The PDK used here is ASAP7 with modified .lib files: the timing, capacitance and power values were changed, while the .lef, .gds and wire RC files are unchanged. All results below are for the modified .lib, and differ from what the original PDK gives.

--- config.mk ---
export PLATFORM = asap7
export DESIGN_NAME = rx_msg_dispatcher
export DESIGN_NICKNAME = d
export VERILOG_FILES = /design/src/rtl/rx_disp_pkg.sv /design/src/rtl/msg_fifo.sv /design/src/rtl/rx_msg_dispatcher.sv
export SDC_FILE = /design/constraint.sdc
export NUM_CORES = 1
export LEC_CHECK = 0
export BUFFER_PORTS_ARGS = -buffer_cell BUFx4_ASAP7_75t_R
export CAP_MARGIN = 10
export CORE_MARGIN = 2.5
export CORE_UTILIZATION = 62
export CORNER = WC
export DETAILED_ROUTE_END_ITERATION = 7
export PLACE_DENSITY = 0.87
export RECOVER_POWER = 50
export SETUP_SLACK_MARGIN = 40.0
export SKIP_CTS_REPAIR_TIMING = 1
export SYNTH_ARGS = -nofsm -noshare
export SYNTH_HDL_FRONTEND = slang
export SYNTH_HIERARCHICAL = 1
export SYNTH_MINIMUM_KEEP_SIZE = 0
export SYNTH_SLANG_ARGS = --single-unit
export WC_NLDM_LIB_FILES = /design/modified/asap7sc7p5t_AO_RVT_SS_nldm_211120.lib /design/modified/asap7sc7p5t_INVBUF_RVT_SS_nldm_220122.lib /design/modified/asap7sc7p5t_OA_RVT_SS_nldm_211120.lib /design/modified/asap7sc7p5t_SIMPLE_RVT_SS_nldm_211120.lib /design/modified/asap7sc7p5t_SEQ_RVT_SS_nldm_220123.lib
--- constraint.sdc ---
# times in ps, capacitances in fF
create_clock -name clk -period 760 [get_ports clk]
set_input_delay 0 -clock clk [delete_from_list [all_inputs] [get_ports clk]]
set_output_delay 0 -clock clk [all_outputs]
set_load 1 [all_outputs]
--- src/rtl/rx_disp_pkg.sv ---
// Shared types and the type-mask routing helpers for the RX message dispatcher.
package rx_disp_pkg;

  typedef enum logic [1:0] {IDLE, LOOKUP, OFFER, DROP} disp_state_e;

  localparam int MSG_TYPE_W    = 4;
  localparam int MSG_PAYLOAD_W = 160;

  typedef struct packed {
    logic                     valid;
    logic [MSG_TYPE_W-1:0]    mtype;
    logic [MSG_PAYLOAD_W-1:0] payload;
  } msg_entry_t;

  // Route masks are widened to this fixed size so the helpers stay parameter-free.
  localparam int MAX_HDL   = 16;
  localparam int MAX_TYPES = 256;
  localparam int MASK_MAX  = MAX_HDL * MAX_TYPES;

  typedef struct packed {
    logic       found;
    logic [3:0] idx;
  } owner_t;

  function automatic logic owns(input logic [MASK_MAX-1:0] mask, input int hdl,
                                input int mtype, input int n_types);
    logic [MASK_MAX-1:0] sh;
    sh = mask >> (hdl * n_types + mtype);
    return sh[0];
  endfunction

  function automatic owner_t first_owner(input logic [MASK_MAX-1:0] mask, input int mtype,
                                         input int n_hdl, input int n_types);
    owner_t r;
    r = '0;
    for (int h = MAX_HDL - 1; h >= 0; h--) begin
      if (h < n_hdl && owns(mask, h, mtype, n_types)) begin
        r.found = 1'b1;
        r.idx   = 4'(h);
      end
    end
    return r;
  endfunction

endpackage

--- src/rtl/msg_fifo.sv ---
// Small synchronous FIFO with occupancy output; head is visible combinationally on dout.
module msg_fifo #(
  parameter int DEPTH = 4,
  parameter int WIDTH = 8
) (
  input  logic                     clk,
  input  logic                     rst,
  input  logic                     push,
  input  logic                     pop,
  input  logic [WIDTH-1:0]         din,
  output logic [WIDTH-1:0]         dout,
  output logic                     full,
  output logic                     empty,
  output logic [$clog2(DEPTH):0]   level
);
  localparam int AW = $clog2(DEPTH);

  logic [WIDTH-1:0] mem [DEPTH];
  logic [AW-1:0]    wr_ptr;
  logic [AW-1:0]    rd_ptr;

  always_ff @(posedge clk) begin
    if (push) mem[wr_ptr] <= din;
  end

  always_ff @(posedge clk or posedge rst) begin
    if (rst) begin
      wr_ptr <= '0;
      rd_ptr <= '0;
      level  <= '0;
    end else begin
      if (push) wr_ptr <= wr_ptr + AW'(1);
      if (pop)  rd_ptr <= rd_ptr + AW'(1);
      if (push && !pop)      level <= level + (AW+1)'(1);
      else if (pop && !push) level <= level - (AW+1)'(1);
    end
  end

  assign dout  = mem[rd_ptr];
  assign full  = (level == (AW+1)'(DEPTH));
  assign empty = (level == '0);

endmodule

--- src/rtl/rx_msg_dispatcher.sv ---
// Buffers classified RX messages and routes each to one handler by type mask, with
// burst lock, offer watchdog and saturating error counters.
// state  | meaning
// IDLE   | waiting for a buffered message
// LOOKUP | resolving the target handler of the FIFO head
// OFFER  | head offered to the target, waiting for ack or watchdog expiry
// DROP   | discarding an invalid or unowned head
module rx_msg_dispatcher #(
  parameter int NUM_HDL     = 3,
  parameter int TYPE_W      = 4,
  parameter int PAYLOAD_W   = 160,
  parameter int DEPTH       = 4,
  parameter logic [NUM_HDL*(2**TYPE_W)-1:0] ROUTE_MASK = '0,
  parameter int BURST_HDL   = 2,
  parameter int TIMEOUT_CYC = 1024,
  parameter int CNT_W       = 16
) (
  input  logic                       clk,
  input  logic                       rst,
  input  logic                       data_available,
  input  logic                       valid_msg,
  input  logic                       burst_on,
  input  logic [TYPE_W-1:0]          msg_type,
  input  logic [PAYLOAD_W-1:0]       msg_payload,
  output logic                       seq_ready,
  output logic [NUM_HDL-1:0]         hdl_valid,
  output logic [TYPE_W-1:0]          hdl_type,
  output logic [PAYLOAD_W-1:0]       hdl_payload,
  input  logic [NUM_HDL-1:0]         hdl_ack,
  input  logic                       cnt_clr,
  output logic                       unrouted_err,
  output logic                       timeout_err,
  output logic [CNT_W-1:0]           drop_cnt,
  output logic [CNT_W-1:0]           timeout_cnt,
  output logic [$clog2(DEPTH):0]     fifo_level,
  output logic                       busy
);
  import rx_disp_pkg::*;

  localparam int NTYPES = 2**TYPE_W;
  localparam int WD_W   = $clog2(TIMEOUT_CYC + 1);
  localparam logic [WD_W-1:0]     WD_INIT   = WD_W'(TIMEOUT_CYC - 1);
  localparam logic [MASK_MAX-1:0] MASK_EXT  = MASK_MAX'(ROUTE_MASK);
  localparam logic [NUM_HDL-1:0]  BURST_VEC = NUM_HDL'(1) << BURST_HDL;

  typedef struct packed {
    logic                 valid;
    logic [TYPE_W-1:0]    mtype;
    logic [PAYLOAD_W-1:0] payload;
  } entry_t;

  disp_state_e         state;
  entry_t              wr_entry;
  entry_t              head;
  logic                fifo_full;
  logic                fifo_empty;
  logic                armed;
  logic                accept;
  logic                pop;
  logic                ack_hit;
  logic                expired;
  logic                burst_owns;
  owner_t              owner;
  logic [NUM_HDL-1:0]  offer_vec;
  logic [WD_W-1:0]     wd;

  assign wr_entry = {valid_msg, msg_type, msg_payload};
  assign accept   = data_available && armed && !fifo_full;

  msg_fifo #(.DEPTH(DEPTH), .WIDTH($bits(entry_t))) u_fifo (
    .clk   (clk),
    .rst   (rst),
    .push  (accept),
    .pop   (pop),
    .din   (wr_entry),
    .dout  (head),
    .full  (fifo_full),
    .empty (fifo_empty),
    .level (fifo_level)
  );

  assign owner      = first_owner(MASK_EXT, int'(head.mtype), NUM_HDL, NTYPES);
  assign burst_owns = owns(MASK_EXT, BURST_HDL, int'(head.mtype), NTYPES);

  // While burst is on only the burst handler may take the head; others wait in LOOKUP.
  always_comb begin
    offer_vec = '0;
    if (burst_on) begin
      if (burst_owns) offer_vec = BURST_VEC;
    end else if (owner.found) begin
      offer_vec = NUM_HDL'(1) << owner.idx;
    end
  end

  assign ack_hit = |(hdl_ack & hdl_valid);
  assign expired = (wd == '0);
  assign pop     = ((state == OFFER) && (ack_hit || expired)) || (state == DROP);
  assign busy    = !fifo_empty || (state != IDLE);

  always_ff @(posedge clk or posedge rst) begin
    if (rst) begin
      armed     <= 1'b1;
      seq_ready <= 1'b0;
    end else begin
      seq_ready <= accept;
      if (accept)               armed <= 1'b0;
      else if (!data_available) armed <= 1'b1;
    end
  end

  always_ff @(posedge clk or posedge rst) begin
    if (rst) begin
      state        <= IDLE;
      hdl_valid    <= '0;
      hdl_type     <= '0;
      hdl_payload  <= '0;
      unrouted_err <= 1'b0;
      timeout_err  <= 1'b0;
      wd           <= '0;
    end else begin
      unrouted_err <= 1'b0;
      timeout_err  <= 1'b0;
      case (state)
        IDLE: if (accept || !fifo_empty) state <= LOOKUP;
        LOOKUP: begin
          if (!head.valid) begin
            state <= DROP;
          end else if (|offer_vec) begin
            hdl_valid   <= offer_vec;
            hdl_type    <= head.mtype;
            hdl_payload <= head.payload;
            wd          <= WD_INIT;
            state       <= OFFER;
          end else if (!burst_on) begin
            state <= DROP;
          end
        end
        OFFER: begin
          if (ack_hit) begin
            hdl_valid <= '0;
            state     <= IDLE;
          end else if (expired) begin
            hdl_valid   <= '0;
            timeout_err <= 1'b1;
            state       <= IDLE;
          end else begin
            wd <= wd - WD_W'(1);
          end
        end
        DROP: begin
          unrouted_err <= 1'b1;
          state        <= IDLE;
        end
        default: state <= IDLE;
      endcase
    end
  end

  always_ff @(posedge clk or posedge rst) begin
    if (rst) begin
      drop_cnt    <= '0;
      timeout_cnt <= '0;
    end else if (cnt_clr) begin
      drop_cnt    <= '0;
      timeout_cnt <= '0;
    end else begin
      if (state == DROP && drop_cnt != '1)
        drop_cnt <= drop_cnt + CNT_W'(1);
      if (state == OFFER && !ack_hit && expired && timeout_cnt != '1)
        timeout_cnt <= timeout_cnt + CNT_W'(1);
    end
  end

endmodule
--- asap7_excerpts/config.mk ---
# From asap7/config.mk (excerpt)
# The design's config.mk overrides what is set with ?=.
export DONT_USE_CELLS          = *x1p*_ASAP7* *xp*_ASAP7*
export DONT_USE_CELLS          += SDF* ICG*
export IO_PLACER_H             ?= M4
export IO_PLACER_V             ?= M5
export PLACE_DENSITY ?= 0.60
export MIN_ROUTING_LAYER       ?= M2
export MIN_CLK_ROUTING_LAYER   ?= M4
export MAX_ROUTING_LAYER       ?= M7
--- asap7_excerpts/tech.lef ---
# From asap7/lef/asap7_tech_1x_201209.lef (excerpt)
LAYER M1
  TYPE ROUTING ;
  DIRECTION VERTICAL ;
  PITCH 0.036 ;
  WIDTH 0.018 ;
END M1
LAYER M2
  TYPE ROUTING ;
  DIRECTION HORIZONTAL ;
  WIDTH 0.018 ;
  PITCH 0.045 0.036 ;
END M2
LAYER M3
  TYPE ROUTING ;
  DIRECTION VERTICAL ;
  PITCH 0.036 ;
  WIDTH 0.018 ;
END M3
LAYER M4
  TYPE ROUTING ;
  DIRECTION HORIZONTAL ;
  PITCH 0.048 ;
  WIDTH 0.024 ;
END M4
LAYER M5
  TYPE ROUTING ;
  DIRECTION VERTICAL ;
  PITCH 0.048 ;
  WIDTH 0.024 ;
END M5
LAYER M6
  TYPE ROUTING ;
  DIRECTION HORIZONTAL ;
  PITCH 0.064 ;
  WIDTH 0.032 ;
END M6
LAYER M7
  TYPE ROUTING ;
  DIRECTION VERTICAL ;
  PITCH 0.064 ;
  WIDTH 0.032 ;
  TYPE ROUTING ;
  DIRECTION VERTICAL ;
END M7
# From asap7/lef/asap7sc7p5t_28_R_1x_220121a.lef (excerpt)
SITE asap7sc7p5t
  CLASS CORE ;
  SIZE 0.054 BY 0.270 ;
END asap7sc7p5t
--- asap7_excerpts/setRC.tcl ---
# From asap7/setRC.tcl (excerpt)
# Resistance in kohm and capacitance in fF, per um of wire. Final timing uses extracted values instead.
set_layer_rc -layer M2 -resistance 4.62311E-02 -capacitance 1.84542E-01
set_layer_rc -layer M3 -resistance 3.63251E-02 -capacitance 1.53955E-01
set_layer_rc -layer M4 -resistance 2.03083E-02 -capacitance 1.89434E-01
set_layer_rc -layer M5 -resistance 1.93005E-02 -capacitance 1.71593E-01
set_layer_rc -layer M6 -resistance 1.18619E-02 -capacitance 1.76146E-01
set_layer_rc -layer M7 -resistance 1.25311E-02 -capacitance 1.47030E-01
set_wire_rc -signal -resistance 3.23151E-02 -capacitance 1.73323E-01
set_wire_rc -clock -resistance 5.13971E-02 -capacitance 1.44549E-01
--- asap7_excerpts/modified/cells.lib ---
/* Modified .lib (not the original ASAP7 values) */
/* Excerpt of the modified library that the flow read. Cells: for some kinds of gate, the type with
   the most total area after synthesis of run 1. Some cells of the worst setup path after synthesis
   of run 1 are included. Some of that path's arcs have their delay table, with only the index
   points near the path's slews and loads. Further tables are examples, with their first few index
   points only. Units and nominal conditions, the same in each file, are given once. Other cells,
   attributes and tables are omitted. */
/* /design/modified/asap7sc7p5t_AO_RVT_SS_nldm_211120.lib (modified) */
library (asap7sc7p5t_AO_RVT_SS_nldm_211120) {
  delay_model : table_lookup;
  capacitive_load_unit (1,ff);
  leakage_power_unit : "1pW";
  time_unit : "1ps";
  voltage_unit : "1V";
  nom_voltage : 0.63;
  lu_table_template (delay_template_7x7_x1) {
    variable_1 : input_net_transition;
    variable_2 : total_output_net_capacitance;
  }
  power_lut_template (power_template_7x7_x1) {
    variable_1 : input_transition_time;
    variable_2 : total_output_net_capacitance;
  }
  cell (AO21x1_ASAP7_75t_R) {
    area : 0.08748;
    leakage_power () {
      value : 2090.2;
    }
    pin (Y) {
      direction : output;
      function : "(A1 * A2) + (B)";
      timing () {
        related_pin : "A2";
        timing_sense : positive_unate;
        timing_type : combinational;
        cell_rise (delay_template_7x7_x1) {
          index_1 ("40, 80, 160");
          index_2 ("0.72, 1.44, 2.88");
          values ( \
            "38.6287, 44.4627, 55.1467", \
            "46.9693, 52.9138, 63.7908", \
            "58.9916, 65.1229, 76.0595" \
          );
        }
      }
      internal_power () {
        related_pin : "B";
        when : "(!A1 * !A2)";
        rise_power (power_template_7x7_x1) {
          index_1 ("5, 10, 20");
          index_2 ("0.72, 1.44, 2.88");
          values ( \
            "0.071008, 0.0733374, 0.0751176", \
            "0.0689511, 0.0713706, 0.073319", \
            "0.0651693, 0.0673101, 0.0697342" \
          );
        }
      }
    }
    pin (A1) {
      direction : input;
      capacitance : 0.504216;
    }
    pin (A2) {
      direction : input;
      capacitance : 0.517687;
    }
    pin (B) {
      direction : input;
      capacitance : 0.518558;
    }
  }
}
/* /design/modified/asap7sc7p5t_INVBUF_RVT_SS_nldm_220122.lib (modified) */
library (asap7sc7p5t_INVBUF_RVT_SS_nldm_211120) {
  lu_table_template (delay_template_7x7_x1) {
    variable_1 : input_net_transition;
    variable_2 : total_output_net_capacitance;
  }
  cell (BUFx2_ASAP7_75t_R) {
    area : 0.0729;
    leakage_power () {
      value : 1584.16;
    }
    pin (Y) {
      direction : output;
      function : "A";
    }
    pin (A) {
      direction : input;
      capacitance : 0.35455;
    }
  }
  cell (BUFx6f_ASAP7_75t_R) {
    area : 0.1458;
    pin (Y) {
      direction : output;
      function : "A";
      timing () {
        related_pin : "A";
        timing_sense : positive_unate;
        timing_type : combinational;
        cell_rise (delay_template_7x7_x1) {
          index_1 ("10, 20, 40");
          index_2 ("2.88, 5.76, 11.52");
          values ( \
            "32.0826, 37.5914, 47.1215", \
            "37.3091, 42.6805, 52.2094", \
            "46.7314, 52.0686, 61.7348" \
          );
        }
      }
    }
    pin (A) {
      direction : input;
      capacitance : 0.783468;
    }
  }
  cell (INVx1_ASAP7_75t_R) {
    area : 0.04374;
    leakage_power () {
      value : 594.013;
    }
    pin (Y) {
      direction : output;
      function : "!A";
      timing () {
        related_pin : "A";
        timing_sense : negative_unate;
        timing_type : combinational;
        cell_rise (delay_template_7x7_x1) {
          index_1 ("10, 20");
          index_2 ("0.72, 1.44");
          values ( \
            "16.5048, 23.1594", \
            "21.4461, 28.2406" \
          );
        }
      }
    }
    pin (A) {
      direction : input;
      capacitance : 0.491951;
    }
  }
}
/* /design/modified/asap7sc7p5t_OA_RVT_SS_nldm_211120.lib (modified) */
library (asap7sc7p5t_OA_RVT_SS_nldm_211120) {
  lu_table_template (delay_template_7x7_x1) {
    variable_1 : input_net_transition;
    variable_2 : total_output_net_capacitance;
  }
  cell (OAI21x1_ASAP7_75t_R) {
    area : 0.11664;
    leakage_power () {
      value : 2863.82;
    }
    pin (Y) {
      direction : output;
      function : "(!A1 * !A2) + (!B)";
      timing () {
        related_pin : "A1";
        timing_sense : negative_unate;
        timing_type : combinational;
        cell_rise (delay_template_7x7_x1) {
          index_1 ("5, 10");
          index_2 ("0.72, 1.44, 2.88");
          values ( \
            "15.7166, 20.5798, 30.157", \
            "17.1838, 22.024, 31.67" \
          );
        }
      }
    }
    pin (A1) {
      direction : input;
      capacitance : 0.956263;
    }
    pin (A2) {
      direction : input;
      capacitance : 0.813161;
    }
    pin (B) {
      direction : input;
      capacitance : 1.08583;
    }
  }
}
/* /design/modified/asap7sc7p5t_SIMPLE_RVT_SS_nldm_211120.lib (modified) */
library (asap7sc7p5t_SIMPLE_RVT_SS_nldm_211120) {
  lu_table_template (delay_template_7x7_x1) {
    variable_1 : input_net_transition;
    variable_2 : total_output_net_capacitance;
  }
  power_lut_template (power_template_7x7_x1) {
    variable_1 : input_transition_time;
    variable_2 : total_output_net_capacitance;
  }
  cell (AND3x1_ASAP7_75t_R) {
    area : 0.08748;
    leakage_power () {
      value : 1764.13;
    }
    pin (Y) {
      direction : output;
      function : "(A * B * C)";
      timing () {
        related_pin : "A";
        timing_sense : positive_unate;
        timing_type : combinational;
        cell_rise (delay_template_7x7_x1) {
          index_1 ("20, 40, 80");
          index_2 ("0.72, 1.44");
          values ( \
            "44.7533, 51.9732", \
            "51.9615, 59.1586", \
            "63.0425, 70.4366" \
          );
        }
      }
      timing () {
        related_pin : "C";
        timing_sense : positive_unate;
        timing_type : combinational;
        cell_rise (delay_template_7x7_x1) {
          index_1 ("20, 40");
          index_2 ("0.72, 1.44");
          values ( \
            "46.0738, 53.2941", \
            "50.7176, 57.9658" \
          );
        }
        cell_fall (delay_template_7x7_x1) {
          index_1 ("10, 20, 40");
          index_2 ("0.72, 1.44, 2.88");
          values ( \
            "29.4161, 34.4215, 43.4836", \
            "33.8961, 38.8942, 47.9793", \
            "41.9263, 46.9624, 56.0676" \
          );
        }
      }
    }
    pin (A) {
      direction : input;
      capacitance : 0.406014;
    }
    pin (B) {
      direction : input;
      capacitance : 0.378238;
    }
    pin (C) {
      direction : input;
      capacitance : 0.377654;
    }
  }
  cell (NAND2x1_ASAP7_75t_R) {
    area : 0.08748;
    leakage_power () {
      value : 1223.88;
    }
    pin (Y) {
      direction : output;
      function : "(!A) + (!B)";
      timing () {
        related_pin : "A";
        timing_sense : negative_unate;
        timing_type : combinational;
        cell_rise (delay_template_7x7_x1) {
          index_1 ("5, 10");
          index_2 ("0.72, 1.44");
          values ( \
            "16.6058, 21.8713", \
            "18.4298, 23.7405" \
          );
        }
      }
    }
    pin (A) {
      direction : input;
      capacitance : 0.878654;
    }
    pin (B) {
      direction : input;
      capacitance : 0.878222;
    }
  }
  cell (NOR2x1_ASAP7_75t_R) {
    area : 0.08748;
    leakage_power () {
      value : 1920.59;
    }
    pin (Y) {
      direction : output;
      function : "(!A * !B)";
      timing () {
        related_pin : "A";
        timing_sense : negative_unate;
        timing_type : combinational;
        cell_rise (delay_template_7x7_x1) {
          index_1 ("5, 10");
          index_2 ("0.72, 1.44, 2.88");
          values ( \
            "20.0804, 26.7765, 40.0226", \
            "22.4306, 29.1764, 42.477" \
          );
        }
      }
      internal_power () {
        related_pin : "B";
        rise_power (power_template_7x7_x1) {
          index_1 ("5, 10");
          index_2 ("0.72, 1.44");
          values ( \
            "0.150413, 0.152602", \
            "0.14638, 0.149006" \
          );
        }
      }
    }
    pin (A) {
      direction : input;
      capacitance : 0.82738;
    }
    pin (B) {
      direction : input;
      capacitance : 0.840976;
    }
  }
  cell (OR2x2_ASAP7_75t_R) {
    area : 0.08748;
    leakage_power () {
      value : 2306.08;
    }
    pin (Y) {
      direction : output;
      function : "(A) + (B)";
      timing () {
        related_pin : "A";
        timing_sense : positive_unate;
        timing_type : combinational;
        cell_rise (delay_template_7x7_x1) {
          index_1 ("5, 10, 20");
          index_2 ("1.44, 2.88, 5.76");
          values ( \
            "29.4202, 35.4046, 46.2357", \
            "31.544, 37.5227, 48.3879", \
            "35.5681, 41.5313, 52.3705" \
          );
        }
      }
    }
    pin (A) {
      direction : input;
      capacitance : 0.368967;
    }
    pin (B) {
      direction : input;
      capacitance : 0.37972;
    }
  }
  cell (TIEHIx1_ASAP7_75t_R) {
    area : 0.04374;
    leakage_power () {
      value : 1.03824;
    }
    pin (H) {
      direction : output;
      function : "1";
    }
  }
  cell (XNOR2x2_ASAP7_75t_R) {
    area : 0.16038;
    leakage_power () {
      value : 3575.16;
    }
    pin (Y) {
      direction : output;
      function : "(A * B) + (!A * !B)";
      timing () {
        related_pin : "A";
        timing_sense : positive_unate;
        timing_type : combinational;
        when : "B";
        cell_rise (delay_template_7x7_x1) {
          index_1 ("5, 10, 20");
          index_2 ("1.44, 2.88, 5.76");
          values ( \
            "58.0066, 68.7118, 87.2084", \
            "60.4139, 71.1229, 89.6213", \
            "65.1586, 75.8479, 94.352" \
          );
        }
      }
    }
    pin (A) {
      direction : input;
      capacitance : 0.830016;
    }
    pin (B) {
      direction : input;
      capacitance : 0.790088;
    }
  }
}
/* /design/modified/asap7sc7p5t_SEQ_RVT_SS_nldm_220123.lib (modified) */
library (asap7sc7p5t_SEQ_RVT_SS_nldm_220123) {
  lu_table_template (delay_template_7x7) {
    variable_1 : input_net_transition;
    variable_2 : total_output_net_capacitance;
  }
  power_lut_template (passive_power_template_7x1) {
    variable_1 : input_transition_time;
  }
  cell (DFFASRHQNx1_ASAP7_75t_R) {
    area : 0.37908;
    pin (QN) {
      direction : output;
      function : "IQN";
      timing () {
        related_pin : "CLK";
        timing_sense : non_unate;
        timing_type : rising_edge;
        cell_fall (delay_template_7x7) {
          index_1 ("5, 10");
          index_2 ("0.72, 1.44");
          values ( \
            "133.373, 148.899", \
            "136.414, 151.976" \
          );
        }
      }
    }
    pin (CLK) {
      direction : input;
      capacitance : 0.412283;
    }
    pin (D) {
      direction : input;
      capacitance : 0.50142;
    }
    pin (RESETN) {
      direction : input;
      capacitance : 0.668824;
    }
    pin (SETN) {
      direction : input;
      capacitance : 0.975089;
    }
    ff (IQN,IQNN) {
      clear : "!SETN";
      clocked_on : "CLK";
      next_state : "!D";
      preset : "!RESETN";
    }
  }
  cell (DFFHQNx1_ASAP7_75t_R) {
    area : 0.2916;
    leakage_power () {
      value : 4029.75;
    }
    pin (QN) {
      direction : output;
      function : "IQN";
    }
    pin (CLK) {
      direction : input;
      capacitance : 0.424306;
      internal_power () {
        when : "(!D * !QN)";
        fall_power (passive_power_template_7x1) {
          index_1 ("5, 10");
          values ( \
            "0.518997, 0.516579" \
          );
        }
      }
    }
    pin (D) {
      direction : input;
      capacitance : 0.49849;
    }
    ff (IQN,IQNN) {
      clocked_on : "CLK";
      next_state : "!D";
    }
  }
}
(results with the modified .lib)
== Use of the excerpt's cells after synthesis of run 1 ==
{| class="wikitable"
|+ Cells by type
! cell !! count !! area (um^2)
|-
| DFFHQNx1 || 660 || 192.456
|-
| AO21x1 || 840 || 73.483
|-
| NOR2x1 || 674 || 58.962
|-
| BUFx2 || 302 || 22.016
|-
| DFFASRHQNx1 || 56 || 21.228
|-
| OAI21x1 || 174 || 20.295
|-
| NAND2x1 || 173 || 15.134
|-
| OR2x2 || 169 || 14.784
|-
| INVx1 || 217 || 9.492
|-
| BUFx6f || 25 || 3.645
|-
| XNOR2x2 || 16 || 2.566
|-
| AND3x1 || 26 || 2.274
|-
| TIEHIx1 || 2 || 0.087
|-
| other types (24) || 382 || 49.018
|-
| total || 3716 || 485.441
|}

== Slew, load and delay along the worst setup path after synthesis of run 1 ==
No wires, ideal clock.

* Path kind: register to register
* Launch clock arrival: 0.0 ps

{| class="wikitable"
|+ Arc by arc
! cell !! arc !! transitions !! input slew (ps) !! fanout !! output load (fF) !! arc delay (ps)
|-
| DFFASRHQNx1 || CLK->QN || rise->fall || 0.0 || 1 || 0.35 || 122.5
|-
| BUFx2 || A->Y || fall->fall || 49.9 || 6 || 3.28 || 69.5
|-
| AND3x1 || C->Y || fall->fall || 35.2 || 1 || 0.35 || 37.4
|-
| BUFx2 || A->Y || fall->fall || 14.8 || 1 || 0.49 || 40.1
|-
| INVx1 || A->Y || fall->rise || 14.9 || 2 || 1.19 || 23.3
|-
| AND3x1 || C->Y || rise->rise || 30.8 || 1 || 0.35 || 44.9
|-
| BUFx2 || A->Y || rise->rise || 19.4 || 3 || 1.76 || 44.1
|-
| BUFx6f || A->Y || rise->rise || 27.1 || 8 || 4.10 || 42.9
|-
| AND3x1 || A->Y || rise->rise || 23.5 || 1 || 0.78 || 46.6
|-
| BUFx6f || A->Y || rise->rise || 26.6 || 7 || 4.31 || 43.1
|-
| BUFx6f || A->Y || rise->rise || 24.1 || 10 || 7.28 || 47.1
|-
| BUFx2 || A->Y || rise->rise || 33.7 || 10 || 5.17 || 68.0
|-
| AO21x1 || A2->Y || rise->rise || 60.7 || 1 || 0.50 || 41.1
|}

* Arrival time: 670.7 ps
* Data required time: 711.2 ps
* Path slack: 40.5 ps

(results with the modified .lib)
==> impl_metrics.xml, run 1 <==
<?xml version="1.0" encoding="UTF-8"?>
<metrics>
  <group name="timing">
    <metric name="hold_viol" unit="">0</metric>
    <metric name="report.final.setup_viol" unit="">0</metric>
    <metric name="holdWs" unit="ps">20.6</metric>
    <metric name="tightest_slew" unit="ps">467</metric>
    <metric name="maxClockFrequency" unit="MHz">1460</metric>
    <metric name="post_route_clock_period_utilization" unit="%">89.8</metric>
    <metric name="finalSetupTns" unit="ps">0</metric>
    <metric name="slew_limit_headroom" unit="%">-46.0</metric>
    <metric name="slew_viol_final" unit="">50</metric>
    <metric name="grt_setup_unrepaired" unit="">no</metric>
    <metric name="min_period" unit="ps">683</metric>
    <metric name="fin_skew" unit="ps">13.1</metric>
  </group>
  <group name="placed_design">
    <metric name="dp.final_hpwl" unit="mm">1.16</metric>
    <metric name="final_estimated_routing_congestion_in_global_placement" unit="">0.514</metric>
    <metric name="place.port_buffers" unit="">44</metric>
  </group>
  <group name="detailed_routing">
    <metric name="detailedRoute.firstPassIterationCount" unit="">4</metric>
    <metric name="dr_total_vias" unit="">3831</metric>
    <metric name="dr_wl_cell" unit="um">2.01</metric>
    <metric name="routed_wl" unit="mm">1.38</metric>
    <metric name="drtIter0Drc" unit="">77</metric>
    <metric name="drc" unit="">0</metric>
    <metric name="detail_route.vias_per_cell" unit="">5.58</metric>
    <metric name="drt_antenna_net_count" unit="">0</metric>
  </group>
  <group name="setup_path">
    <metric name="critical_path.reg2reg.endpoint" unit="">u_fifo/level[1]</metric>
    <metric name="slowest_stage" unit="">DFFASRHQNx1</metric>
    <metric name="path_delay_family" unit="">simple AND/OR/NAND/NOR gates</metric>
    <metric name="worstPathRequired" unit="ps">847</metric>
    <metric name="worst-r2r-setup-slack" unit="ps">77</metric>
    <metric name="worst-r2r-cell-count" unit="">7</metric>
    <metric name="critical_path_buf_inv_count" unit="">1</metric>
    <metric name="cell_chain_critical_path" unit="">AND4x1 &gt; AND5x2 &gt; AOI21x1 &gt; NOR2x1 &gt; INVx1 &gt; AO21x1 &gt; XNOR2x2</metric>
    <metric name="worst-path-stages" unit="">7</metric>
    <metric name="arrival_time_at_the_worst_endpoint" unit="ps">770</metric>
    <metric name="rr_startpoint" unit="">wd[1]</metric>
    <metric name="path_max_fanout" unit="">6</metric>
    <metric name="crit_path_start_kind" unit="">register</metric>
    <metric name="worstSetupEndpointType" unit="">register</metric>
    <metric name="timing.setup.critical_path_class" unit="">register to register</metric>
    <metric name="largest_stage_delay_on_the_critical_path" unit="ps">200</metric>
  </group>
  <group name="global_routing">
    <metric name="globalRouteTotalUtil" unit="%">7.04</metric>
    <metric name="grt_pass1_wl" unit="mm">2.03</metric>
    <metric name="largest_net_degree_at_the_start_of_global_routing" unit="">50</metric>
    <metric name="gr-total-overflow" unit="">0</metric>
    <metric name="first_global_vias" unit="">3573</metric>
  </group>
  <group name="clock_network">
    <metric name="numClockSinks" unit="">60</metric>
    <metric name="htree_levels" unit="">3</metric>
    <metric name="root_driver" unit="">BUFx2</metric>
    <metric name="tritoncts.num_buffers" unit="">9</metric>
    <metric name="cts_tree" unit="">done</metric>
    <metric name="clock_latency" unit="ps">135</metric>
    <metric name="clock_tree.buffer_depth" unit="">2</metric>
    <metric name="clkSlewWorstSetupHoldPaths" unit="ps">74</metric>
  </group>
  <group name="synthesis">
    <metric name="summed_instance_area_of_the_synthesized_netlist" unit="um^2">62.9</metric>
    <metric name="syn_inst_count" unit="">530</metric>
    <metric name="yosysWarnings" unit="">35</metric>
    <metric name="mean_area_per_synthesized_cell" unit="um^2">0.119</metric>
  </group>
  <group name="power">
    <metric name="power.leakage" unit="uW">0.771</metric>
    <metric name="post-layout-total-power" unit="uW">207</metric>
    <metric name="power.density_cell_area" unit="mW/mm^2">3170</metric>
    <metric name="irDropWorstVdd" unit="uV">1390</metric>
  </group>
  <group name="floorplan">
    <metric name="x_dimension_of_the_die" unit="um">15.1</metric>
    <metric name="floorplan.initialDensity" unit="%">64.8</metric>
    <metric name="die_area" unit="um^2">227</metric>
    <metric name="floorplan.core_area" unit="um^2">97.1</metric>
    <metric name="die_h" unit="um">15.1</metric>
    <metric name="core.rowCount" unit="">36</metric>
    <metric name="num_io_pins" unit="">379</metric>
  </group>
  <group name="run">
    <metric name="max-cap-violations" unit="">0</metric>
  </group>
  <group name="finish">
    <metric name="n_antenna_cell" unit="">0</metric>
    <metric name="share_of_layout_cells_above_drive_strength_1" unit="%">24.3</metric>
    <metric name="nets" unit="">782</metric>
    <metric name="synthToLayoutAreaGrowth" unit="%">3.92</metric>
  </group>
  <group name="min_path">
    <metric name="hold_path.class" unit="">input pin to async pin</metric>
  </group>
  <group name="run_status">
    <metric name="run_status" unit="">complete, but fails checks</metric>
    <metric name="failing_checks" unit="">slew limit</metric>
  </group>
</metrics>
worst reg2reg max path, stage delays in order, from the launching register on:
cell,delay [ps]
DFFASRHQNx1,200
AND4x1,80
AND5x2,87
AOI21x1,29
NOR2x1,63
INVx1,54
AO21x1,49
XNOR2x2,78
through the flow:
step | worst slack, ps | util (%) | instance area, um^2 | std cells
floorplan | 63.5 | - | 72.5 | 750
global placement | 75.4 | 64.2 | 62.3 | 646
detailed placement | 69.0 | 64.2 | 62.3 | 646
CTS | 56.6 | 65.3 | 63.5 | 662
global route | 45.4 | 67.3 | 65.3 | 686
finish | 77.3 | 67.3 | 65.3 | 686
power breakdown:
part           internal [uW]  switching, uW
sequential              76.4           11.3
combinational           42.7           33.3
clock                   16.5           26.0
layout by cell type (no fill, tap or decap), drive strengths merged, types with 12 or more instances in the layout:
cell         n
OR3         12
BUF         83
TIEHI       56
INV         62
NOR2        18
AO21        20
DFFASRHQN   56
XNOR2       18
AND3        26
TIELO      167
sequential cells by signal (all words and copies together) (netlist names):
name           count
drop_cnt          16
timeout_cnt       16
wd                11
u_fifo/mem         4
u_fifo/level       3
state              2
u_fifo/rd_ptr      2
u_fifo/wr_ptr      2
armed              1
seq_ready          1
timeout_err        1
unrouted_err       1
worst max-delay path by stage:
stage / from / to / slack, ps
floorplan: wd[0] / u_fifo/level[1] / 64
global route: wd[1] / u_fifo/level[1] / 45
CTS: wd[0] / timeout_cnt[0] / 57
global placement: wd[0] / timeout_cnt[0] / 75
finish: wd[1] / u_fifo/level[1] / 77
detailed placement: wd[0] / timeout_cnt[0] / 69
cell type report:
class / count / area, um^2
fill: 545 / 31.8
sequential: 60 / 22.4
multi-input combinational: 186 / 20.2
tie: 223 / 9.75
timing repair buffer: 74 / 7.26
inverter: 55 / 2.46
tap: 72 / 2.10
clock buffer: 9 / 0.656
clock inverter: 7 / 0.496
layer usage:
| layer | wire length [um] | global-route usage [%] | part of all wire [%] | vias to the layer above |
|---|---|---|---|---|
| M1 | - | - | - | 1393 |
| M2 | 361 | 10.9 | 26 | 1922 |
| M3 | 706 | 15.5 | 51 | 348 |
| M4 | 142 | 3.71 | 10 | 168 |
| M5 | 170 | 4.18 | 12 | 0 |
| M6 | 0 | 0 | 0 | 0 |
| M7 | 0 | 0 | 0 | - |
Power figures use the tool's default switching activity.
==> run 2, diff against run 1 <==
- clock period: 760 -> 700 ps (I/O delays scaled with it)
(results with the modified .lib)
==> run 2 against run 1 <==
  * The run still ends with slew limit unresolved
  * Die area unchanged
  * Sequential power up 5.8%
  * Non-clock buffer count increased by 16
  * Hold slack improved by 8.2 ps
  * Clock-buffer cell count increased by 6
  * Maximum frequency increased by 6.0%
  * First-iteration DRC count down 29%
  * Flip-flop and latch count did not move
  * Total power grew 45%
  * Setup slack worse by 22 ps
  * Critical path type unchanged
==> impl_metrics.xml, run 2 (synthesis results as in run 1) <==
<?xml version="1.0" encoding="UTF-8"?>
<metrics>
  <group name="run_status">
    <metric name="run_status" unit="">complete, but fails checks</metric>
    <metric name="failing_checks" unit="">slew limit</metric>
  </group>
  <group name="setup_path">
    <metric name="crit_path_start_kind" unit="">register</metric>
    <metric name="worstSetupEndpointType" unit="">register</metric>
    <metric name="slowest_stage" unit="">DFFASRHQNx1</metric>
    <metric name="largest_stage_delay_on_the_critical_path" unit="ps">161</metric>
    <metric name="critical_path.reg2reg.endpoint" unit="">u_fifo/level[2]</metric>
    <metric name="worst-r2r-setup-slack" unit="ps">56</metric>
    <metric name="timing.setup.critical_path_class" unit="">register to register</metric>
    <metric name="cell_chain_critical_path" unit="">BUFx6f &gt; AND4x1 &gt; AND5x2 &gt; AOI21x1 &gt; NOR2x2 &gt; NOR2x1 &gt; AO21x1 &gt; XNOR2x2</metric>
    <metric name="rr_startpoint" unit="">wd[0]</metric>
    <metric name="worstPathRequired" unit="ps">786</metric>
    <metric name="critical_path_buf_inv_count" unit="">1</metric>
    <metric name="path_delay_family" unit="">simple AND/OR/NAND/NOR gates</metric>
    <metric name="arrival_time_at_the_worst_endpoint" unit="ps">731</metric>
    <metric name="path_max_fanout" unit="">6</metric>
    <metric name="worst-r2r-cell-count" unit="">8</metric>
  </group>
  <group name="floorplan">
    <metric name="floorplan.core_area" unit="um^2">97.1</metric>
    <metric name="die_area" unit="um^2">227</metric>
    <metric name="core.rowCount" unit="">36</metric>
    <metric name="die_h" unit="um">15.1</metric>
    <metric name="num_io_pins" unit="">379</metric>
    <metric name="floorplan.initialDensity" unit="%">64.8</metric>
    <metric name="x_dimension_of_the_die" unit="um">15.1</metric>
  </group>
  <group name="placed_design">
    <metric name="detailed_place.area" unit="um^2">64.1</metric>
    <metric name="final_estimated_routing_congestion_in_global_placement" unit="">0.515</metric>
    <metric name="dp.final_hpwl" unit="mm">1.19</metric>
    <metric name="place.port_buffers" unit="">44</metric>
  </group>
  <group name="timing">
    <metric name="tightest_slew" unit="ps">458</metric>
    <metric name="post_route_clock_period_utilization" unit="%">92.0</metric>
    <metric name="min_period" unit="ps">644</metric>
    <metric name="finalSetupTns" unit="ps">0</metric>
    <metric name="slew_limit_headroom" unit="%">-43.1</metric>
    <metric name="slew_viol_final" unit="">50</metric>
    <metric name="report.final.setup_viol" unit="">0</metric>
    <metric name="hold_viol" unit="">0</metric>
    <metric name="grt_setup_unrepaired" unit="">yes</metric>
    <metric name="fin_skew" unit="ps">12.8</metric>
    <metric name="maxClockFrequency" unit="MHz">1550</metric>
  </group>
  <group name="power">
    <metric name="power.leakage" unit="uW">0.859</metric>
    <metric name="irDropWorstVdd" unit="uV">2260</metric>
    <metric name="power.density_cell_area" unit="mW/mm^2">4360</metric>
  </group>
  <group name="finish">
    <metric name="fillCellCount" unit="">507</metric>
    <metric name="final_common_cell" unit="">TIELOx1</metric>
    <metric name="final_cell_area" unit="um^2">69.1</metric>
    <metric name="synthToLayoutAreaGrowth" unit="%">9.95</metric>
    <metric name="share_of_layout_cells_above_drive_strength_1" unit="%">26.8</metric>
    <metric name="n_antenna_cell" unit="">0</metric>
    <metric name="top_library_cells_by_usage_in_the_layout_fill_and_taps_aside" unit="">167 x TIELOx1, 56 x DFFASRHQNx1, 56 x TIEHIx1</metric>
    <metric name="nets" unit="">798</metric>
    <metric name="layout_top_registers" unit="">drop_cnt x16, timeout_cnt x16, wd x11</metric>
  </group>
  <group name="detailed_routing">
    <metric name="detailedRoute.firstPassIterationCount" unit="">4</metric>
    <metric name="detail_route.vias_per_cell" unit="">5.66</metric>
    <metric name="dr_wl_cell" unit="um">2.05</metric>
    <metric name="dr_total_vias" unit="">3971</metric>
    <metric name="drt_antenna_net_count" unit="">0</metric>
    <metric name="drc" unit="">0</metric>
    <metric name="drtIter0Drc" unit="">55</metric>
    <metric name="routed_wl" unit="mm">1.44</metric>
  </group>
  <group name="min_path">
    <metric name="hold_path.class" unit="">input pin to register</metric>
    <metric name="min_path_cells" unit="">5</metric>
    <metric name="worstHoldEndpoint" unit="">u_fifo/mem[2][164]</metric>
    <metric name="worstHoldStart" unit="">valid_msg</metric>
  </group>
  <group name="clock_network">
    <metric name="cts_tree" unit="">done</metric>
    <metric name="htree_levels" unit="">3</metric>
    <metric name="clock_latency" unit="ps">131</metric>
    <metric name="clock_tree.buffer_depth" unit="">2</metric>
    <metric name="tritoncts.num_buffers" unit="">9</metric>
    <metric name="clkSlewWorstSetupHoldPaths" unit="ps">66</metric>
    <metric name="numClockSinks" unit="">60</metric>
    <metric name="root_driver" unit="">BUFx2</metric>
  </group>
  <group name="global_routing">
    <metric name="largest_net_degree_at_the_start_of_global_routing" unit="">50</metric>
    <metric name="globalRouteTotalUtil" unit="%">7.31</metric>
    <metric name="grt_pass1_wl" unit="mm">2.10</metric>
    <metric name="first_global_vias" unit="">3739</metric>
    <metric name="gr-total-overflow" unit="">0</metric>
  </group>
  <group name="run">
    <metric name="max-cap-violations" unit="">0</metric>
  </group>
</metrics>
## run 2: cell count changes in the layout (fill, tap and decap cells not counted)
cell,before,now
INVx5,1,0
INVx4,1,0
BUFx6f,8,24
BUFx3,0,1
NOR2x2,0,1
BUFx10,0,2
INVx1,54,51
NOR2x1,18,17
BUFx24,0,3
INVx2,2,3
INVx3,4,2
## run 2: per-layer routing
layer	global-route usage (%)	part of all wire (%)	vias up	routed length (um)
M5	4.45	12	0	170
M4	3.49	10	166	148
M6	0	0	0	0
M1	-	-	1426	-
M3	16.4	52	381	749
M2	11.3	26	1998	370
M7	0	0	-	0
## run 2: worst reg2reg max path, delay by kind of cell (launching register included)
family                    cells  stage delay (ps)
and+or+nand+nor               4              232
DFF                           1              161
AOI/OAI and AO/OA             2               76
xor gates and xnor gates      1               79
buffers and inverters         1               54
## run 2: metrics by stage
| stage | worst slack (ps) | hold WS, ps | util (%) | total power [uW] | cells |
|---|---|---|---|---|---|
| 6_report | 55.8 | 28.8 | 71.2 | 301 | 702 |
| 3_3_place_gp | 51.4 | 26.8 | 66.0 | 181 | 658 |
| 5_1_grt | 32.0 | 18.5 | 71.2 | 311 | 702 |
| 4_1_cts | 29.5 | -139 | 68.6 | 291 | 674 |
| 2_1_floorplan | 26.0 | -22.5 | - | 201 | 750 |
| 3_5_place_dp | 42.2 | 27.4 | 66.0 | 184 | 658 |
## run 2: how the worst max path moves through the flow
stage	start	endpoint	slack, ps	cells after the start
floorplan	wd[0]	u_fifo/level[2]	26	10
global placement	wd[0]	u_fifo/level[2]	51	7
detailed placement	wd[0]	u_fifo/level[2]	42	7
CTS	wd[0]	u_fifo/level[2]	30	7
global route	u_fifo/level[2]	u_fifo/level[2]	32	8
finish	wd[0]	u_fifo/level[2]	56	8
## run 2: where the power goes
part | internal [uW] | switching (uW)
registers | 83.0 | 9.83
clock network | 80.9 | 27.7
logic | 58.1 | 40.9
## run 2: layout make-up
type | instances | area, um^2 | share of cell area [%]
Sequential cell | 60 | 22.4 | 32.4
Multi-Input combinational cell | 186 | 20.3 | 29.3
Tie cell | 223 | 9.75 | 14.1
Timing Repair Buffer | 90 | 9.59 | 13.9
Inverter | 55 | 2.48 | 3.58
Clock buffer | 15 | 2.46 | 3.56
Tap cell | 72 | 2.10 | 3.04
Clock inverter | 1 | 0.0729 | 0.105
==> run 3, diff against run 2 <==
==> constraint.sdc (replaced) <==
# times in ps, capacitances in fF
create_clock -name clk -period 700 [get_ports clk]
set_input_delay 35 -clock clk [delete_from_list [all_inputs] [get_ports clk]]
set_output_delay 35 -clock clk [all_outputs]
set_load 1 [all_outputs]
(results with the modified .lib)
==> run 3 against run 2 <==
  * The run still ends with slew limit unresolved
  * Sequential power about the same
  * Clock-buffer cell count unchanged
  * Clock skew up 0.12 ps
  * Total power down 0.85%
  * Flip-flop and latch count unchanged
  * Combinational power down 2.6%
  * Routed wire length down 0.28%
  * Sequential share of layout area up 0.21 points
  * Core utilization down 0.45 points
  * Hold slack worse by 4.1 ps
==> impl_metrics.xml, run 3 (synthesis results as in run 1) <==
<?xml version="1.0" encoding="UTF-8"?>
<metrics>
  <group name="setup_path">
    <metric name="cp-startpoint" unit="">wd[0]</metric>
    <metric name="worst-r2r-cell-count" unit="">8</metric>
    <metric name="worstPathRequired" unit="ps">787</metric>
    <metric name="worst-r2r-setup-slack" unit="ps">56</metric>
    <metric name="timing.setup.critical_path_class" unit="">register to register</metric>
    <metric name="arrival_time_at_the_worst_endpoint" unit="ps">731</metric>
    <metric name="path_max_fanout" unit="">6</metric>
    <metric name="crit_path_start_kind" unit="">register</metric>
    <metric name="critical_path.reg2reg.endpoint" unit="">u_fifo/level[2]</metric>
    <metric name="worstSetupEndpointType" unit="">register</metric>
    <metric name="rr_startpoint" unit="">wd[0]</metric>
    <metric name="endpoint" unit="">u_fifo/level[2]</metric>
  </group>
  <group name="timing">
    <metric name="grt_setup_unrepaired" unit="">yes</metric>
    <metric name="slew_limit_headroom" unit="%">-42.4</metric>
    <metric name="report.final.setup_viol" unit="">0</metric>
    <metric name="tightest_slew" unit="ps">456</metric>
    <metric name="finalSetupTns" unit="ps">0</metric>
    <metric name="fin_skew" unit="ps">12.9</metric>
    <metric name="setup_ws" unit="ps">56.3</metric>
    <metric name="maxClockFrequency" unit="MHz">1550</metric>
    <metric name="min_period" unit="ps">644</metric>
    <metric name="hold_viol" unit="">0</metric>
    <metric name="slew_viol_final" unit="">50</metric>
    <metric name="post_route_clock_period_utilization" unit="%">92.0</metric>
  </group>
  <group name="finish">
    <metric name="share_of_layout_cells_above_drive_strength_1" unit="%">26.1</metric>
    <metric name="nets" unit="">792</metric>
    <metric name="final_cell_area" unit="um^2">68.7</metric>
    <metric name="layout_top_registers" unit="">drop_cnt x16, timeout_cnt x16, wd x11</metric>
    <metric name="n_antenna_cell" unit="">0</metric>
    <metric name="top_library_cells_by_usage_in_the_layout_fill_and_taps_aside" unit="">167 x TIELOx1, 56 x DFFASRHQNx1, 56 x TIEHIx1</metric>
    <metric name="synthToLayoutAreaGrowth" unit="%">9.25</metric>
    <metric name="final_common_cell" unit="">TIELOx1</metric>
  </group>
  <group name="placed_design">
    <metric name="preCtsSetupSlack" unit="ps">42.2</metric>
    <metric name="detailed_place.area" unit="um^2">64.1</metric>
    <metric name="final_estimated_routing_congestion_in_global_placement" unit="">0.515</metric>
    <metric name="dp.final_hpwl" unit="mm">1.19</metric>
    <metric name="place.port_buffers" unit="">44</metric>
  </group>
  <group name="detailed_routing">
    <metric name="detail_route.vias_per_cell" unit="">5.65</metric>
    <metric name="dr_total_vias" unit="">3934</metric>
    <metric name="drc" unit="">0</metric>
    <metric name="routed_wl" unit="mm">1.43</metric>
    <metric name="dr_wl_cell" unit="um">2.06</metric>
    <metric name="drt_antenna_net_count" unit="">0</metric>
    <metric name="drtIter0Drc" unit="">54</metric>
    <metric name="detailedRoute.firstPassIterationCount" unit="">4</metric>
  </group>
  <group name="clock_network">
    <metric name="numClockSinks" unit="">60</metric>
    <metric name="tritoncts.num_buffers" unit="">9</metric>
    <metric name="clock_tree.buffer_depth" unit="">2</metric>
    <metric name="root_driver" unit="">BUFx2</metric>
    <metric name="clock_latency" unit="ps">132</metric>
    <metric name="cts_tree" unit="">done</metric>
    <metric name="clkSlewWorstSetupHoldPaths" unit="ps">66</metric>
    <metric name="htree_levels" unit="">3</metric>
  </group>
  <group name="global_routing">
    <metric name="first_global_vias" unit="">3739</metric>
    <metric name="largest_net_degree_at_the_start_of_global_routing" unit="">50</metric>
    <metric name="gr-total-overflow" unit="">0</metric>
    <metric name="globalRouteTotalUtil" unit="%">7.31</metric>
    <metric name="grt_pass1_wl" unit="mm">2.10</metric>
  </group>
  <group name="floorplan">
    <metric name="num_io_pins" unit="">379</metric>
    <metric name="x_dimension_of_the_die" unit="um">15.1</metric>
    <metric name="core.rowCount" unit="">36</metric>
    <metric name="die_area" unit="um^2">227</metric>
    <metric name="floorplan.initialDensity" unit="%">64.8</metric>
    <metric name="die_h" unit="um">15.1</metric>
    <metric name="floorplan.core_area" unit="um^2">97.1</metric>
  </group>
  <group name="min_path">
    <metric name="hold_path.class" unit="">input pin to async pin</metric>
  </group>
  <group name="run">
    <metric name="max-cap-violations" unit="">0</metric>
  </group>
  <group name="run_status">
    <metric name="failing_checks" unit="">slew limit</metric>
    <metric name="run_status" unit="">complete, but fails checks</metric>
  </group>
  <group name="power">
    <metric name="power.density_cell_area" unit="mW/mm^2">4350</metric>
    <metric name="irDropWorstVdd" unit="uV">2230</metric>
    <metric name="power.leakage" unit="uW">0.854</metric>
  </group>
</metrics>
==> run 3: cell count changes in the layout (fill, tap and decap cells not counted) <==
cell,previous run,this run
BUFx2,31,25
==> run 3: power breakdown <==
part           leakage (uW)  switching [uW]  internal (uW)
clock network        0.0413            27.8           80.9
registers             0.155            9.80           83.0
logic                 0.658            40.6           55.8
==> run 3: final cells by class <==
| type | instances | area, um^2 |
|---|---|---|
| fill | 509 | 28.4 |
| sequential | 60 | 22.4 |
| multi-input combinational | 186 | 20.3 |
| tie | 223 | 9.75 |
| timing repair buffer | 84 | 9.16 |
| inverter | 55 | 2.48 |
| clock buffer | 15 | 2.46 |
| tap | 72 | 2.10 |
| clock inverter | 1 | 0.0729 |
==> run 3: layer usage <==
layer  vias up  wire [um]  track usage, %
M1        1414          -               -
M2        1973        366            11.3
M3         386        749            16.4
M4         161        151            3.49
M5           0        166            4.45
M6           0          0               0
M7           -          0               0
==> run 3: per-stage QoR <==
stage,utilization [%],std cells,hold slack (ps),total power (uW)
after floorplan,-,750,12.5,201
final,70.8,696,24.7,299
after CTS,68.6,674,-104,291
after global placement,66.0,658,61.8,181
after detailed placement,66.0,658,62.4,184
after global routing,70.8,696,13.4,309
==> run 3: worst max-delay path, cell delays in order, from the launching register on <==
cell	delay (ps)
DFFASRHQNx1	161
BUFx6f	54
AND4x1	56
AND5x2	87
AOI21x1	34
NOR2x2	50
NOR2x1	37
AO21x1	42
XNOR2x2	79
==> run 3: worst min path at each step <==
stage | to | from | depth (start not counted)
2_1_floorplan | armed | data_available | 1
3_3_place_gp | armed | data_available | 2
3_5_place_dp | armed | data_available | 2
4_1_cts | armed | data_available | 2
5_1_grt | u_fifo/wr_ptr[1] | rst | 5
6_report | u_fifo/wr_ptr[1] | rst | 5
